## src/rtl/axis_cpu_pipe_ctl_pkg.sv

```systemverilog
// Shared definitions for the axis_cpu pipeline sequencer.
// Contents: FSM state encoding and the default PC-advance counter width.
// No ports; imported by the sequencer top.
package axis_cpu_pipe_ctl_pkg;

    // Default width of the per-instruction PC-advance counters.
    localparam int ICOUNT_WIDTH_DEFAULT = 6;

    // Host-visible run control states.
    typedef enum logic [1:0] {
        PIPE_IDLE  = 2'd0,
        PIPE_RUN   = 2'd1,
        PIPE_DRAIN = 2'd2
    } pipe_state_t;

endpackage

```

## src/rtl/axis_cpu_sat_cnt.sv

```systemverilog
// Saturating loadable up-counter.
// Ports: clk/rst (async active-high), load + load_val (priority), inc, count.
// Latency: count updates one cycle after load/inc; it holds at all-ones.
module axis_cpu_sat_cnt #(
    parameter int WIDTH = 6
) (
    input  logic             clk,
    input  logic             rst,
    input  logic             load,
    input  logic [WIDTH-1:0] load_val,
    input  logic             inc,
    output logic [WIDTH-1:0] count
);

    localparam logic [WIDTH-1:0] CNT_MAX = '1;

    always_ff @(posedge clk or posedge rst) begin
        if (rst) begin
            count <= '0;
        end else if (load) begin
            count <= load_val;
        end else if (inc && (count != CNT_MAX)) begin
            count <= count + 1'b1;
        end
    end

endmodule

```

## src/rtl/axis_cpu_pipe_ctl.sv

```systemverilog
// Pipeline sequencer for the three-stage axis_cpu: stage valids, PC/latch enables,
// stage1/stage2 hazard detection, mispredict flush, per-instruction PC-advance count.
// Ports: host start/halt_req, stage hazard inputs, stage2_rdy/branch_mispredict in;
// PC_en, stage enables/valids, hazard, icount, busy out. Enables are combinational.
module axis_cpu_pipe_ctl
    import axis_cpu_pipe_ctl_pkg::*;
#(
    parameter int ICOUNT_WIDTH = ICOUNT_WIDTH_DEFAULT
) (
    input  logic                    clk,
    input  logic                    rst,
    input  logic                    start,
    input  logic                    halt_req,
    input  logic                    stage1_reads_A,
    input  logic                    stage1_reads_X,
    input  logic                    stage1_reads_imm,
    input  logic                    stage2_writes_A,
    input  logic                    stage2_writes_X,
    input  logic                    stage2_writes_imm,
    input  logic                    stage2_rdy,
    input  logic                    branch_mispredict,
    output logic                    PC_en,
    output logic                    stage1_vld,
    output logic                    stage1_en,
    output logic                    stage2_vld,
    output logic                    stage2_en,
    output logic                    hazard,
    output logic [ICOUNT_WIDTH-1:0] icount,
    output logic                    busy
);

    localparam logic [ICOUNT_WIDTH-1:0] CNT_MAX = '1;
    localparam logic [ICOUNT_WIDTH-1:0] CNT_ONE = {{(ICOUNT_WIDTH-1){1'b0}}, 1'b1};

    pipe_state_t state_q;
    pipe_state_t state_d;

    logic                    mispredict;
    logic                    fetch_ok;
    logic                    s2_fire;
    logic                    s2_free;
    logic                    s1_adv;
    logic                    s1_free;
    logic                    pc_step;
    logic [ICOUNT_WIDTH-1:0] s1_cnt;
    logic [ICOUNT_WIDTH-1:0] s2_cnt;
    logic [ICOUNT_WIDTH-1:0] s2_load_val;

    // The mispredict input is combinational straight through to PC_en; mask it
    // so every output is quiet while reset is held.
    assign mispredict = branch_mispredict && !rst;

    // ------------------------------------------------------------------
    // Run/drain/idle FSM
    // ------------------------------------------------------------------
    always_ff @(posedge clk or posedge rst) begin
        if (rst) begin
            state_q <= PIPE_IDLE;
        end else begin
            state_q <= state_d;
        end
    end

    always_comb begin
        state_d = state_q;
        busy    = 1'b1;
        case (state_q)
            PIPE_IDLE: begin
                busy = 1'b0;
                // start wins over a simultaneous halt_req
                if (start) begin
                    state_d = PIPE_RUN;
                end
            end
            PIPE_RUN: begin
                if (halt_req) begin
                    state_d = PIPE_DRAIN;
                end
            end
            PIPE_DRAIN: begin
                if (!stage1_vld && !stage2_vld) begin
                    state_d = PIPE_IDLE;
                end
            end
            default: begin
                state_d = PIPE_IDLE;
            end
        endcase
    end

    assign fetch_ok = (state_q == PIPE_RUN);

    // ------------------------------------------------------------------
    // Handshake / hazard logic
    // ------------------------------------------------------------------
    assign s2_fire = stage2_vld && stage2_rdy;
    assign s2_free = !stage2_vld || stage2_rdy;

    // Raised even when stage2 retires this cycle: its write lands at the
    // edge, so the operand stage1 reads now is still the old value.
    assign hazard = stage1_vld && ((stage1_reads_A   && stage2_writes_A) ||
                                   (stage1_reads_X   && stage2_writes_X) ||
                                   (stage1_reads_imm && stage2_writes_imm));

    assign s1_adv  = stage1_vld && s2_free && !hazard && !mispredict;
    assign s1_free = !stage1_vld || s1_adv;

    // A mispredict reloads the PC regardless of run state.
    assign PC_en     = mispredict || (fetch_ok && s1_free);
    assign stage1_en = fetch_ok && s1_free && !mispredict;
    assign stage2_en = s1_adv;

    // ------------------------------------------------------------------
    // Stage valid bits
    // ------------------------------------------------------------------
    always_ff @(posedge clk or posedge rst) begin
        if (rst) begin
            stage1_vld <= 1'b0;
            stage2_vld <= 1'b0;
        end else if (mispredict) begin
            stage1_vld <= 1'b0;
            stage2_vld <= 1'b0;
        end else begin
            if (s1_adv) begin
                stage2_vld <= 1'b1;
            end else if (s2_fire) begin
                stage2_vld <= 1'b0;
            end
            if (s1_free) begin
                stage1_vld <= fetch_ok;
            end
        end
    end

    // ------------------------------------------------------------------
    // PC-advance accounting
    // ------------------------------------------------------------------
    // A PC step that is not a mispredict reload counts against every
    // instruction already resident; a freshly loaded one is handled by load.
    assign pc_step = PC_en && !mispredict;

    // The stage1 instruction carries the PC step of the cycle it advances
    // into stage2 (none while draining, since PC_en is low then).
    assign s2_load_val = (pc_step && (s1_cnt != CNT_MAX)) ? (s1_cnt + 1'b1) : s1_cnt;

    axis_cpu_sat_cnt #(
        .WIDTH (ICOUNT_WIDTH)
    ) u_s1_cnt (
        .clk      (clk),
        .rst      (rst),
        .load     (stage1_en),
        .load_val (CNT_ONE),
        .inc      (pc_step && stage1_vld),
        .count    (s1_cnt)
    );

    axis_cpu_sat_cnt #(
        .WIDTH (ICOUNT_WIDTH)
    ) u_s2_cnt (
        .clk      (clk),
        .rst      (rst),
        .load     (s1_adv),
        .load_val (s2_load_val),
        .inc      (pc_step && stage2_vld),
        .count    (s2_cnt)
    );

    assign icount = s2_cnt;

endmodule

```

## config.mk

```make
export PLATFORM = ihp-sg13g2
export DESIGN_NAME = axis_cpu_pipe_ctl
export DESIGN_NICKNAME = d
export VERILOG_FILES = /design/src/rtl/axis_cpu_pipe_ctl_pkg.sv /design/src/rtl/axis_cpu_sat_cnt.sv /design/src/rtl/axis_cpu_pipe_ctl.sv
export SDC_FILE = /design/constraint.sdc
export NUM_CORES = 1
export LEC_CHECK = 0
export ABC_AREA = 1
export BUFFER_PORTS_ARGS = -buffer_cell sg13g2_buf_2
export CORE_MARGIN = 20
export CORE_UTILIZATION = 40
export CTS_BUF_LIST = sg13g2_buf_8
export CTS_CLUSTER_DIAMETER = 150
export CTS_CLUSTER_SIZE = 6
export DETAILED_ROUTE_END_ITERATION = 10
export REMOVE_ABC_BUFFERS = 1
export SYNTH_ARGS = -nofsm -noshare
export SYNTH_HDL_FRONTEND = slang
export SYNTH_HIERARCHICAL = 1
export SYNTH_SLANG_ARGS = --single-unit
```

## constraint.sdc

```tcl
create_clock -name clk -period 1.06 [get_ports clk]
set_clock_uncertainty 0.05 [all_clocks]
set_input_delay 0.053 -clock clk [delete_from_list [all_inputs] [get_ports clk]]
set_output_delay 0.053 -clock clk [all_outputs]
set_load 0.02 [all_outputs]
```

Word-level counts from Yosys, hierarchy flattened
Cells that the tools add are included.
{ "totals": {"regBits": 16, "output_inout_bits": 13, "word_cells": 63, "inputBits": 12} }
{ "op_classes": {"eq_ne": 7, "add_sub_neg": 2, "muxes": 15, "reduce_logical": 34} }
{ "ops": {"columns": ["op", "n"], "rows": [
  ["2-to-1 mux 6 bit", 5],
  ["logical AND 1 bit", 18],
  ["adder 6 x 1 -> 6 bit, second input constant", 2],
  ["inequality test 6 bit, second input constant", 2],
  ["2-to-1 mux 1 bit", 6],
  ["2-to-1 mux 2 bit", 3],
  ["inequality test 2 bit, second input constant", 3],
  ["case mux 2 bit (3 select lines)", 1],
  ["nonzero test 2 bit", 3],
  ["zero test 1 bit", 5],
  ["logical OR 1 bit", 5],
  ["AND reduction 3 bit", 1],
  ["nonzero test 3 bit", 1],
  ["equality test 2 x 1 -> 1 bit, second input constant", 1],
  ["equality test 2 bit, second input constant", 1],
  ["zero test 2 bit", 1]
]} }

Longest topological paths before layout
Gate-level depths: netlist of the first run.
{ "depth": {"ltp_word": 15, "depth_mapped": 13} }

Hierarchy
Netlist of the first run, hierarchy kept.
{ "by_module_without_submodules": {"columns": ["mod", "cells_per_inst", "n_inst", "seq_area_each_um2", "area_per_inst_um2"], "rows": [
  ["axis_cpu_sat_cnt", 58, 2, 293.9, 742.1],
  ["axis_cpu_pipe_ctl", 64, 1, 196.0, 723.9]
]} }

Worst setup path before layout of the first run
OpenSTA, ideal clock, no wires.
{ "synth_timing": {"path_type": "register to register", "from": "register stage2_vld", "to": "register u_s1_cnt.count[3]", "slack_ns": -0.202, "arrival_time_ns": 1.093, "period_less_slack_ns": 1.262, "stages_incl_launch_ff": 13, "setup_ns": 0.119, "cell_sequence": "dfrbpq_1 inv_1 nor2_2 nor2_2 a21oi_2 nor2_2 buf_8 inv_1 buf_2 nor2_1 a21oi_1 nand2_1 nand2_1"} }
{ "synth_lines": {"columns": ["element", "line", "source"], "rows": [
  ["from (decl)", "axis_cpu_pipe_ctl.sv:25", "output logic stage2_vld,"],
  ["from (signal assigned)", "axis_cpu_pipe_ctl.sv:119", "stage2_vld <= 1'b0;"],
  ["from (signal assigned)", "axis_cpu_pipe_ctl.sv:122", "stage2_vld <= 1'b0;"],
  ["from (signal assigned)", "axis_cpu_pipe_ctl.sv:125", "stage2_vld <= 1'b1;"],
  ["zero test 1 bit (*)", "axis_cpu_pipe_ctl.sv:97", "assign s2_free = !stage2_vld || stage2_rdy;"],
  ["logical OR 1 bit (*)", "axis_cpu_pipe_ctl.sv:97", null],
  ["logical AND 1 bit (*) (3 in series)", "axis_cpu_pipe_ctl.sv:105", "assign s1_adv = stage1_vld && s2_free && !hazard && !mispredict;"],
  ["logical OR 1 bit (*)", "axis_cpu_pipe_ctl.sv:106", "assign s1_free = !stage1_vld || s1_adv;"],
  ["logical AND 1 bit (*) (2 in series)", "axis_cpu_pipe_ctl.sv:110", "assign stage1_en = fetch_ok && s1_free && !mispredict;"],
  ["via stage1_en", "axis_cpu_pipe_ctl.sv:24", "output logic stage1_en,"],
  ["2-to-1 mux 6 bit / nonzero test 2 bit (equally long branches)", null, null],
  ["to (signal assigned)", "axis_cpu_sat_cnt.sv:21", "count <= load_val;"],
  ["to (signal assigned)", "axis_cpu_sat_cnt.sv:23", "count <= count + 1'b1;"],
  ["to (decl)", "axis_cpu_sat_cnt.sv:12", "output logic [WIDTH-1:0] count"]
]} }
Mark *: on every way through the listed nets, which the timed path passes. The rest lies on a longest branch.
A chain may end at the register's enable or synchronous reset.

Worst setup path after layout of the first run
{ "layout_timing": {"from": "register state_q[0]", "to": "register u_s2_cnt.count[4]"} }
{ "layout_between": {"elab_chain_cells": 7} }
{ "layout_lines": {"columns": ["element", "line", "source"], "rows": [
  ["from (decl)", "axis_cpu_pipe_ctl.sv:35", "pipe_state_t state_q;"],
  ["from (signal assigned)", "axis_cpu_pipe_ctl.sv:60", "state_q <= state_d;"],
  ["equality test 2 x 1 -> 1 bit (*)", "axis_cpu_pipe_ctl.sv:91", "assign fetch_ok = (state_q == PIPE_RUN);"],
  ["logical AND 1 bit (*)", "axis_cpu_pipe_ctl.sv:109", "assign PC_en = mispredict || (fetch_ok && s1_free);"],
  ["logical OR 1 bit (*)", "axis_cpu_pipe_ctl.sv:109", null],
  ["logical AND 1 bit (*)", "axis_cpu_pipe_ctl.sv:140", "assign pc_step = PC_en && !mispredict;"],
  ["logical AND 1 bit, on equally long branches", "axis_cpu_pipe_ctl.sv:144, axis_cpu_pipe_ctl.sv:164", null],
  ["2-to-1 mux 6 bit / logical AND 1 bit (equally long branches)", "axis_cpu_pipe_ctl.sv:144, axis_cpu_sat_cnt.sv:22", null],
  ["2-to-1 mux 6 bit / nonzero test 2 bit (equally long branches)", null, null],
  ["to (signal assigned)", "axis_cpu_sat_cnt.sv:21", null],
  ["to (signal assigned)", "axis_cpu_sat_cnt.sv:23", null],
  ["to (decl)", "axis_cpu_sat_cnt.sv:12", null]
]} }
Mark *: on every way between the ends. The rest lies on a longest branch, timed or not.

==> impl_metrics.env, run 1 <==
export IMPL_outcome="finished with violations"
export IMPL_violations="setup timing"
export IMPL_wl_metal3_mm=1.57
export IMPL_hold_viol_final=0
export IMPL_row_count=18
export IMPL_drtAntennaViolNets=0
export IMPL_power_leakage_uw=0.135
export IMPL_drive_above_1_share=0.317
export IMPL_first_global_vias=1270
export IMPL_final_cell_mix="buf_1, nand2_1, buf_2"
export IMPL_yosysSeqAreaShare=0.355
export IMPL_wl_metal4_um=204
export IMPL_clk_path_buf_depth=2
export IMPL_rsz0062_at_grt="true"
export IMPL_p_per_area_nw_per_um2=1160
export IMPL_pin_count=25
export IMPL_maxSlewViolCount=0
export IMPL_die_area_um2=13100
export IMPL_reg2regPathDepth=12
export IMPL_antenna_found_initial=0
export IMPL_wl_metal2_mm=2.89
export IMPL_grt_busiest_layer="Metal2"
export IMPL_holdWs_ns=0.0251
export IMPL_viasPerCell=5.10
export IMPL_wl_per_cell_um=17.8
export IMPL_syn_area_um2=2210
export IMPL_yosysWarnings=5
export IMPL_power_uw=3690
export IMPL_nNetsFinal=276
export IMPL_die_w_um=114
export IMPL_r2r_end="u_s2_cnt/count[4]"
export IMPL_ys_ff_latch=16
export IMPL_grt_overflow_total=0
export IMPL_area_growth_pct=43.8
export IMPL_irDropWorstVdd_v=0.0143
export IMPL_crit_path_start="state_q[0]"
export IMPL_finalWirelength_mm=4.66
export IMPL_root_buffer="buf_8"
export IMPL_metal4_usage=0.00150
export IMPL_port_buffer_count=24
export IMPL_hold_start="halt_req"
export IMPL_gp_congestion=0.453
export IMPL_fp_dieH_um=114
export IMPL_worst_pin_slew_ns=0.168
export IMPL_clock_latency_ns=0.14
export IMPL_n_antenna_cell=0
export IMPL_r2r_slack_ns=-0.12
export IMPL_finalCritPeriodShare=1.11
export IMPL_final_common_cell="buf_1"
export IMPL_numCtsBuffers=5
export IMPL_vias=1335
export IMPL_min_to="state_q[0]"
export IMPL_dp_hpwl_mm=3.57
export IMPL_setup_viol=13
export IMPL_worst_setup_path_end_kind="flip-flop"
export IMPL_start_util=0.439
export IMPL_synth_cell_type_count=25
export IMPL_core_um2=5030
export IMPL_clock_fmax_ghz=0.849
export IMPL_taps=0
export IMPL_critPathArrivalTime_ns=1.15
export IMPL_holdPathStages=2
export IMPL_path_clk_slew_ns=0.02
export IMPL_cts_sinks=16
export IMPL_drv_fanout=0
export IMPL_initialDrtViolationCount=68
export IMPL_fin_crit_ns=1.18
export IMPL_grtUsagemetal2=0.155
export IMPL_syn_area_per_cell_um2=12.3
export IMPL_multi_input_area_um2=1220
export IMPL_r2r_start="state_q[0]"
export IMPL_register_area_um2=784
export IMPL_htree_levels=2
export IMPL_grt_total_usage=0.0521
export IMPL_use_metal3=0.0642
export IMPL_grt_max_degree=9
export IMPL_hold_class="in2reg"
export IMPL_crit_fanout=6
export IMPL_max_cap_violations=0
export IMPL_cts_tree="done"
export IMPL_nFillCells=296
export IMPL_slew_headroom=0.933
export IMPL_drc=0
export IMPL_setup_slack_ns=-0.118
export IMPL_cp_required_ns=1.03
export IMPL_grt_pass1_wl_mm=7.26
export IMPL_dr_pass1_iters=4
export IMPL_critPathKind="reg2reg"
export IMPL_synth_cells=180
export IMPL_start_kind="flip-flop"
## where the power goes
part           switching, uW  total, uW  internal (uW)
Clock                    162        508            346
Combinational            980       1870            888
Sequential               121       1310           1190
Total                   1260       3690           2420
## flip-flops by register name (all words and copies together) (netlist names)
name and cells:
state_q 2, u_s2_cnt/count 6, stage2_vld 1, stage1_vld 1, u_s1_cnt/count 6
## final cells by class
type / instances / share of cell area
clock buffers: 5 / 0.0371
tie cells: 6 / 0.0137
multi-input cells: 125 / 0.383
flip-flops and latches: 16 / 0.247
repair buffers: 77 / 0.246
inverters: 33 / 0.0731
## cell families after synthesis
kind of cell,count (synthesis),share of synthesized area
other,2,0.00657
flip-flops,16,0.355
buffers and inverters,37,0.118
AO/OA/AOI/OAI,24,0.108
XOR/XNOR,6,0.0394
AND/OR/NAND/NOR,95,0.372
## Yosys cell counts, drive strengths merged
| cell type | instances | area share |
|---|---|---|
| tielo | 1 | 0.0033 |
| dfrbpq | 16 | 0.35 |
| a22oi | 3 | 0.015 |
| a21o | 3 | 0.017 |
| nor3 | 7 | 0.039 |
| a21oi | 9 | 0.039 |
| tiehi | 1 | 0.0033 |
| o21ai | 9 | 0.037 |
| nand3 | 20 | 0.082 |
| xor2 | 1 | 0.0066 |
| nand2 | 47 | 0.17 |
| nor2b | 6 | 0.026 |
| nand4 | 1 | 0.0049 |
| inv | 33 | 0.089 |
| nor2 | 14 | 0.054 |
| buf | 4 | 0.030 |
| xnor2 | 5 | 0.033 |
## worst max-delay path by stage
stage | end | slack [ns] | depth (start not counted)
3_3_place_gp | u_s2_cnt/count[2] | -0.07 | 13
5_1_grt | u_s2_cnt/count[2] | -0.20 | 13
6_report | u_s2_cnt/count[4] | -0.12 | 12
2_1_floorplan | u_s2_cnt/count[5] | -0.24 | 11
4_1_cts | u_s2_cnt/count[5] | -0.09 | 11
3_5_place_dp | u_s2_cnt/count[5] | -0.13 | 9
## per-stage QoR
stage	TNS [ns]	setup slack [ns]	utilization	cells	cell area [um2]
floorplan	-2.37	-0.238	-	180	2170
detailed placement	-1.17	-0.127	0.527	238	2650
global placement	-0.463	-0.0740	0.527	238	2650
finish	-1.30	-0.118	0.631	262	3180
CTS	-0.548	-0.0872	0.591	257	2970
global route	-2.22	-0.202	0.631	262	3180
## critical path: stages (launching register included)
cell and delay (ns):
dfrbpq_1 0.17, inv_2 0.03, nor2_2 0.06, inv_2 0.05
nor2_2 0.09, inv_4 0.05, buf_1 0.07, buf_2 0.07
nor3_2 0.12, nand2_2 0.12, buf_1 0.09, nand3_1 0.04
nand2_1 0.05
## per-layer routing
metal | vias to the layer above | part of all wire
Metal1 | 735 | -
Metal2 | 565 | 0.62
Metal3 | 35 | 0.34
Metal4 | 0 | 0.044
Metal5 | - | 0
## timing repair
item / CTS / global route
setup buffers: 14 / 7
pin swaps: 20 / 16
gates resized for setup: 21 / 21
endpoints found under the setup margin: 13 / 15
hold buffers: 0 / 0
gates cloned: 0 / 0
(Power assumes the default switching activity.)
==> run 2, diff against run 1 <==
--- a/config.mk
+++ b/config.mk
@@ -7,12 +7,15 @@
 export LEC_CHECK = 0
 export ABC_AREA = 1
 export BUFFER_PORTS_ARGS = -buffer_cell sg13g2_buf_2
+export CELL_PAD_IN_SITES_DETAIL_PLACEMENT = 0
+export CELL_PAD_IN_SITES_GLOBAL_PLACEMENT = 1
 export CORE_MARGIN = 20
-export CORE_UTILIZATION = 40
+export CORE_UTILIZATION = 39
 export CTS_BUF_LIST = sg13g2_buf_8
 export CTS_CLUSTER_DIAMETER = 150
 export CTS_CLUSTER_SIZE = 6
 export DETAILED_ROUTE_END_ITERATION = 10
+export PLACE_DENSITY_LB_ADDON = 0.1
 export REMOVE_ABC_BUFFERS = 1
 export SYNTH_ARGS = -nofsm -noshare
 export SYNTH_HDL_FRONTEND = slang
==> impl_metrics.env, run 2 (synthesis gave the netlist of run 1 again) <==
export IMPL_outcome="finished with violations"
export IMPL_violations="setup timing"
export IMPL_power_uw=3600
export IMPL_final_cell_mix="buf_1, nand2_1, buf_2"
export IMPL_max_cap_violations=0
export IMPL_maxSlewViolCount=0
export IMPL_die_w_um=115
export IMPL_slew_headroom=0.933
export IMPL_cp_required_ns=1.03
export IMPL_fp_dieH_um=115
export IMPL_combPwrFrac=0.499
export IMPL_p_per_area_nw_per_um2=1150
export IMPL_drtAntennaViolNets=0
export IMPL_rsz0062_at_grt="true"
export IMPL_critPathArrivalTime_ns=1.10
export IMPL_htree_levels=2
export IMPL_clk_path_buf_depth=2
export IMPL_n_antenna_cell=0
export IMPL_drv_fanout=0
export IMPL_p_int_uw=2390
export IMPL_root_buffer="buf_8"
export IMPL_dpl_instance_area_um2=2750
export IMPL_drive_above_1_share=0.325
export IMPL_finalCritPeriodShare=1.07
export IMPL_power_share_sequential=0.360
export IMPL_initialDrtViolationCount=61
export IMPL_fin_area_um2=3150
export IMPL_drc=0
export IMPL_antenna_found_initial=0
export IMPL_hold_class="in2reg"
export IMPL_place_ws_ns=-0.143
export IMPL_viasPerCell=5.08
export IMPL_cts_tree="done"
export IMPL_path_clk_slew_ns=0.02
export IMPL_holdWs_ns=0.0129
export IMPL_critPathKind="reg2reg"
export IMPL_final_setup_tns_ns=-0.394
export IMPL_vias=1345
export IMPL_p_sw_uw=1210
export IMPL_pin_count=25
export IMPL_finalWirelength_mm=4.53
export IMPL_clock_fmax_ghz=0.885
export IMPL_first_global_vias=1281
export IMPL_gp_congestion=0.487
export IMPL_numCtsBuffers=5
export IMPL_grt_max_degree=9
export IMPL_hold_viol_final=0
export IMPL_grt_pass1_wl_mm=6.95
export IMPL_power_leakage_uw=0.153
export IMPL_fin_crit_ns=1.13
export IMPL_start_kind="flip-flop"
export IMPL_taps=0
export IMPL_dp_hpwl_mm=3.55
export IMPL_nNetsFinal=279
export IMPL_power_share_switching=0.336
export IMPL_grt_total_usage=0.0455
export IMPL_dr_pass1_iters=4
export IMPL_clock_latency_ns=0.14
export IMPL_clkPwrFrac=0.141
export IMPL_wl_per_cell_um=17.1
export IMPL_crit_fanout=4
export IMPL_cts_sinks=16
export IMPL_worst_setup_path_end_kind="flip-flop"
export IMPL_hold_buffers=0
export IMPL_irDropWorstVdd_v=0.0111
export IMPL_core_um2=5380
export IMPL_area_growth_pct=42.5
export IMPL_row_count=19
export IMPL_grt_overflow_total=0
export IMPL_port_buffer_count=24
export IMPL_worst_pin_slew_ns=0.169
export IMPL_setup_viol=11
export IMPL_start_util=0.411
export IMPL_die_area_um2=13300
export IMPL_largestRegisters="u_s1_cnt/count: 6 flops, u_s2_cnt/count: 6 flops, state_q: 2 flops"
export IMPL_final_common_cell="buf_1"
export IMPL_setup_slack_ns=-0.0706
run 2: metal layers:
layer   up-vias  routed length, um  track usage
Metal5        -                  0            0
Metal4        0                105      0.00142
Metal3       23               1610       0.0622
Metal2      576               2820        0.127
Metal1      746                  -            -
run 2: final timing paths:
check / from / to / slack (ns) / depth (start not counted)
min in group asynchronous: rst / stage2_vld / 0.23 / 3
max reg2reg: stage2_vld / u_s2_cnt/count[2] / -0.07 / 12
max: stage2_vld / u_s2_cnt/count[2] / -0.07 / 12
min reg2reg: u_s2_cnt/count[2] / u_s2_cnt/count[2] / 0.27 / 2
max in group asynchronous: rst / u_s2_cnt/count[4] / 0.63 / 3
min: halt_req / state_q[0] / 0.01 / 2
run 2: through the flow:
stage	util	cells
4_1_cts	0.550	261
3_3_place_gp	0.512	248
6_report	0.585	265
2_1_floorplan	-	180
3_5_place_dp	0.512	248
5_1_grt	0.585	265
run 2: power by group through the flow:
stage | clock network [uW] | logic (uW) | registers [uW]
final | 507 | 1800 | 1300
after CTS | 519 | 1560 | 1300
after floorplan | 0 | 787 | 1420
after detailed placement | 0 | 1500 | 1300
after global routing | 545 | 1980 | 1320
after global placement | 0 | 1460 | 1300
run 2: repair_timing:
action | CTS | global route
setup buffers | 8 | 5
setup endpoints to repair | 14 | 15
pin swaps | 11 | 22
gates resized for setup | 7 | 27
run 2: layout make-up:
| cell class | instances | area, um2 |
|---|---|---|
| clock buffer | 5 | 118 |
| fill | 341 | 2230 |
| inverter | 33 | 207 |
| multi-input combinational | 125 | 1220 |
| sequential | 16 | 786 |
| tie | 6 | 43.5 |
| timing repair buffer | 80 | 777 |
run 2: worst max-delay path, stage by stage (launching register included):
cell and delay, ns:
dfrbpq_2 0.18, inv_2 0.03, nor2_2 0.03, nor2_2 0.06
a21oi_2 0.09, nor3_2 0.15, nand3_1 0.12, nand2_1 0.05
nand2_1 0.05, inv_1 0.04, o21ai_1 0.05, nand2_1 0.04
nand2_1 0.04
==> run 3, diff against run 2 <==
--- a/config.mk
+++ b/config.mk
@@ -7,15 +7,14 @@
 export LEC_CHECK = 0
 export ABC_AREA = 1
 export BUFFER_PORTS_ARGS = -buffer_cell sg13g2_buf_2
-export CELL_PAD_IN_SITES_DETAIL_PLACEMENT = 0
-export CELL_PAD_IN_SITES_GLOBAL_PLACEMENT = 1
+export CAP_MARGIN = 20
 export CORE_MARGIN = 20
-export CORE_UTILIZATION = 39
+export CORE_UTILIZATION = 40
 export CTS_BUF_LIST = sg13g2_buf_8
 export CTS_CLUSTER_DIAMETER = 150
 export CTS_CLUSTER_SIZE = 6
 export DETAILED_ROUTE_END_ITERATION = 10
-export PLACE_DENSITY_LB_ADDON = 0.1
+export HOLD_SLACK_MARGIN = 0.05
 export REMOVE_ABC_BUFFERS = 1
 export SYNTH_ARGS = -nofsm -noshare
 export SYNTH_HDL_FRONTEND = slang
==> impl_metrics.env, run 3 (synthesis gave the netlist of run 1 again) <==
export IMPL_cts_tree="done"
export IMPL_dpl_cell_count=238
export IMPL_dp_hpwl_mm=3.57
export IMPL_grt_busiest_layer="Metal2"
export IMPL_dpl_instance_area_um2=2650
export IMPL_drive_above_1_share=0.316
export IMPL_path_clk_slew_ns=0.02
export IMPL_die_w_um=114
export IMPL_port_buffer_count=24
export IMPL_root_buffer="buf_8"
export IMPL_fp_dieH_um=114
export IMPL_max_cap_violations=0
export IMPL_grt_total_usage=0.0525
export IMPL_critPathKind="reg2reg"
export IMPL_setup_viol=13
export IMPL_start_util=0.439
export IMPL_worst_pin_slew_ns=0.169
export IMPL_cts_sinks=16
export IMPL_use_metal3=0.0642
export IMPL_power_leakage_uw=0.134
export IMPL_gp_congestion=0.453
export IMPL_hold_viol_final=0
export IMPL_pin_count=25
export IMPL_start_kind="flip-flop"
export IMPL_numCtsBuffers=5
export IMPL_crit_fanout=6
export IMPL_clock_latency_ns=0.14
export IMPL_grt_pass1_wl_mm=7.31
export IMPL_nFillCells=295
export IMPL_slew_headroom=0.933
export IMPL_clock_fmax_ghz=0.840
export IMPL_drv_fanout=0
export IMPL_viasPerCell=5.11
export IMPL_finalNonFillerCells=263
export IMPL_fin_area_um2=3190
export IMPL_hold_class="in2reg"
export IMPL_finalCritPeriodShare=1.12
export IMPL_die_area_um2=13100
export IMPL_violations="setup timing"
export IMPL_setup_slack_ns=-0.131
export IMPL_rsz0062_at_grt="true"
export IMPL_taps=0
export IMPL_first_global_vias=1273
export IMPL_vias=1345
export IMPL_critPathSlowestCell="dfrbpq_1"
export IMPL_finalWirelength_mm=4.69
export IMPL_row_count=18
export IMPL_slowest_delay_ns=0.17
export IMPL_grt_overflow_total=0
export IMPL_drc=0
export IMPL_holdWs_ns=0.0517
export IMPL_maxSlewViolCount=0
export IMPL_place_ws_ns=-0.127
export IMPL_final_common_cell="buf_1"
export IMPL_nNetsFinal=277
export IMPL_p_per_area_nw_per_um2=1160
export IMPL_wl_per_cell_um=17.8
export IMPL_initialDrtViolationCount=75
export IMPL_irDropWorstVdd_v=0.0143
export IMPL_path_cells="inv_2, nor2_2, inv_2, nor2_2, inv_4, buf_1, buf_2, nor3_2, nand2_2, buf_1, nand3_1, nand2_1"
export IMPL_grt_max_degree=9
export IMPL_clk_path_buf_depth=2
export IMPL_drtAntennaViolNets=0
export IMPL_area_growth_pct=44.5
export IMPL_worst_setup_path_end_kind="flip-flop"
export IMPL_htree_levels=2
export IMPL_antenna_found_initial=0
export IMPL_outcome="finished with violations"
export IMPL_largestRegisters="u_s1_cnt/count: 6 flops, u_s2_cnt/count: 6 flops, state_q: 2 flops"
export IMPL_final_setup_tns_ns=-1.38
export IMPL_critPathArrivalTime_ns=1.16
export IMPL_cp_required_ns=1.03
export IMPL_dr_pass1_iters=4
export IMPL_grtUsagemetal2=0.157
export IMPL_metal4_usage=0.00150
export IMPL_fin_crit_ns=1.19
export IMPL_final_cell_mix="buf_1, nand2_1, buf_2"
export IMPL_core_um2=5030
export IMPL_n_antenna_cell=0
run 3: cell count changes in the layout (fill, tap and decap cells not counted), sizes merged:
cell | previous run | this run
buf | 85 | 82
dlygate4sd3 | 0 | 1
run 3: critical path, delay by kind of cell, from the launching register on:
family                 cells  cell delay [ns]
buffers and inverters      6             0.37
AND/OR/NAND/NOR            6             0.49
flip-flops                 1             0.17
run 3: what timing repair did:
action | CTS | global route
hold buffers | 1 | 0
cloned | 0 | 0
hold endpoints to repair | 1 | 0
setup buffers | 14 | 7
pin swaps | 20 | 16
setup endpoints to repair | 13 | 15
resized for setup | 21 | 21
run 3: final timing paths:
kind,depth (start not counted),end,slack (ns),startpoint
max,12,u_s2_cnt/count[4],-0.13,state_q[0]
min,3,state_q[0],0.05,start
max reg2reg,12,u_s2_cnt/count[4],-0.13,state_q[0]
min reg2reg,2,u_s2_cnt/count[2],0.29,u_s2_cnt/count[2]
max in group asynchronous,3,u_s2_cnt/count[0],0.63,rst
min in group asynchronous,3,stage2_vld,0.22,rst
run 3: routing by layer:
metal	routed length, um	share of wire
Metal5	0	0
Metal2	2970	0.63
Metal4	150	0.032
Metal3	1570	0.33
run 3: metrics by stage:
step                      total power (uW)   util
after detailed placement              2740  0.527
after CTS                             3420  0.594
after global placement                2690  0.527
final                                 3690  0.635
after floorplan                       2210      -
after global routing                  3920  0.635
run 3: cell type report:
class	instances	area, um2	area share
Multi-Input combinational cell	125	1220	0.381
Timing Repair Buffer	78	798	0.250
Sequential cell	16	784	0.246
Inverter	33	232	0.0728
Clock buffer	5	118	0.0370
Tie cell	6	43.5	0.0136
run 3: power breakdown:
| group | internal, uW | total, uW | switching [uW] |
|---|---|---|---|
| combinational | 890 | 1870 | 981 |
| sequential | 1190 | 1310 | 121 |
| clock | 346 | 508 | 162 |
| total | 2430 | 3690 | 1260 |
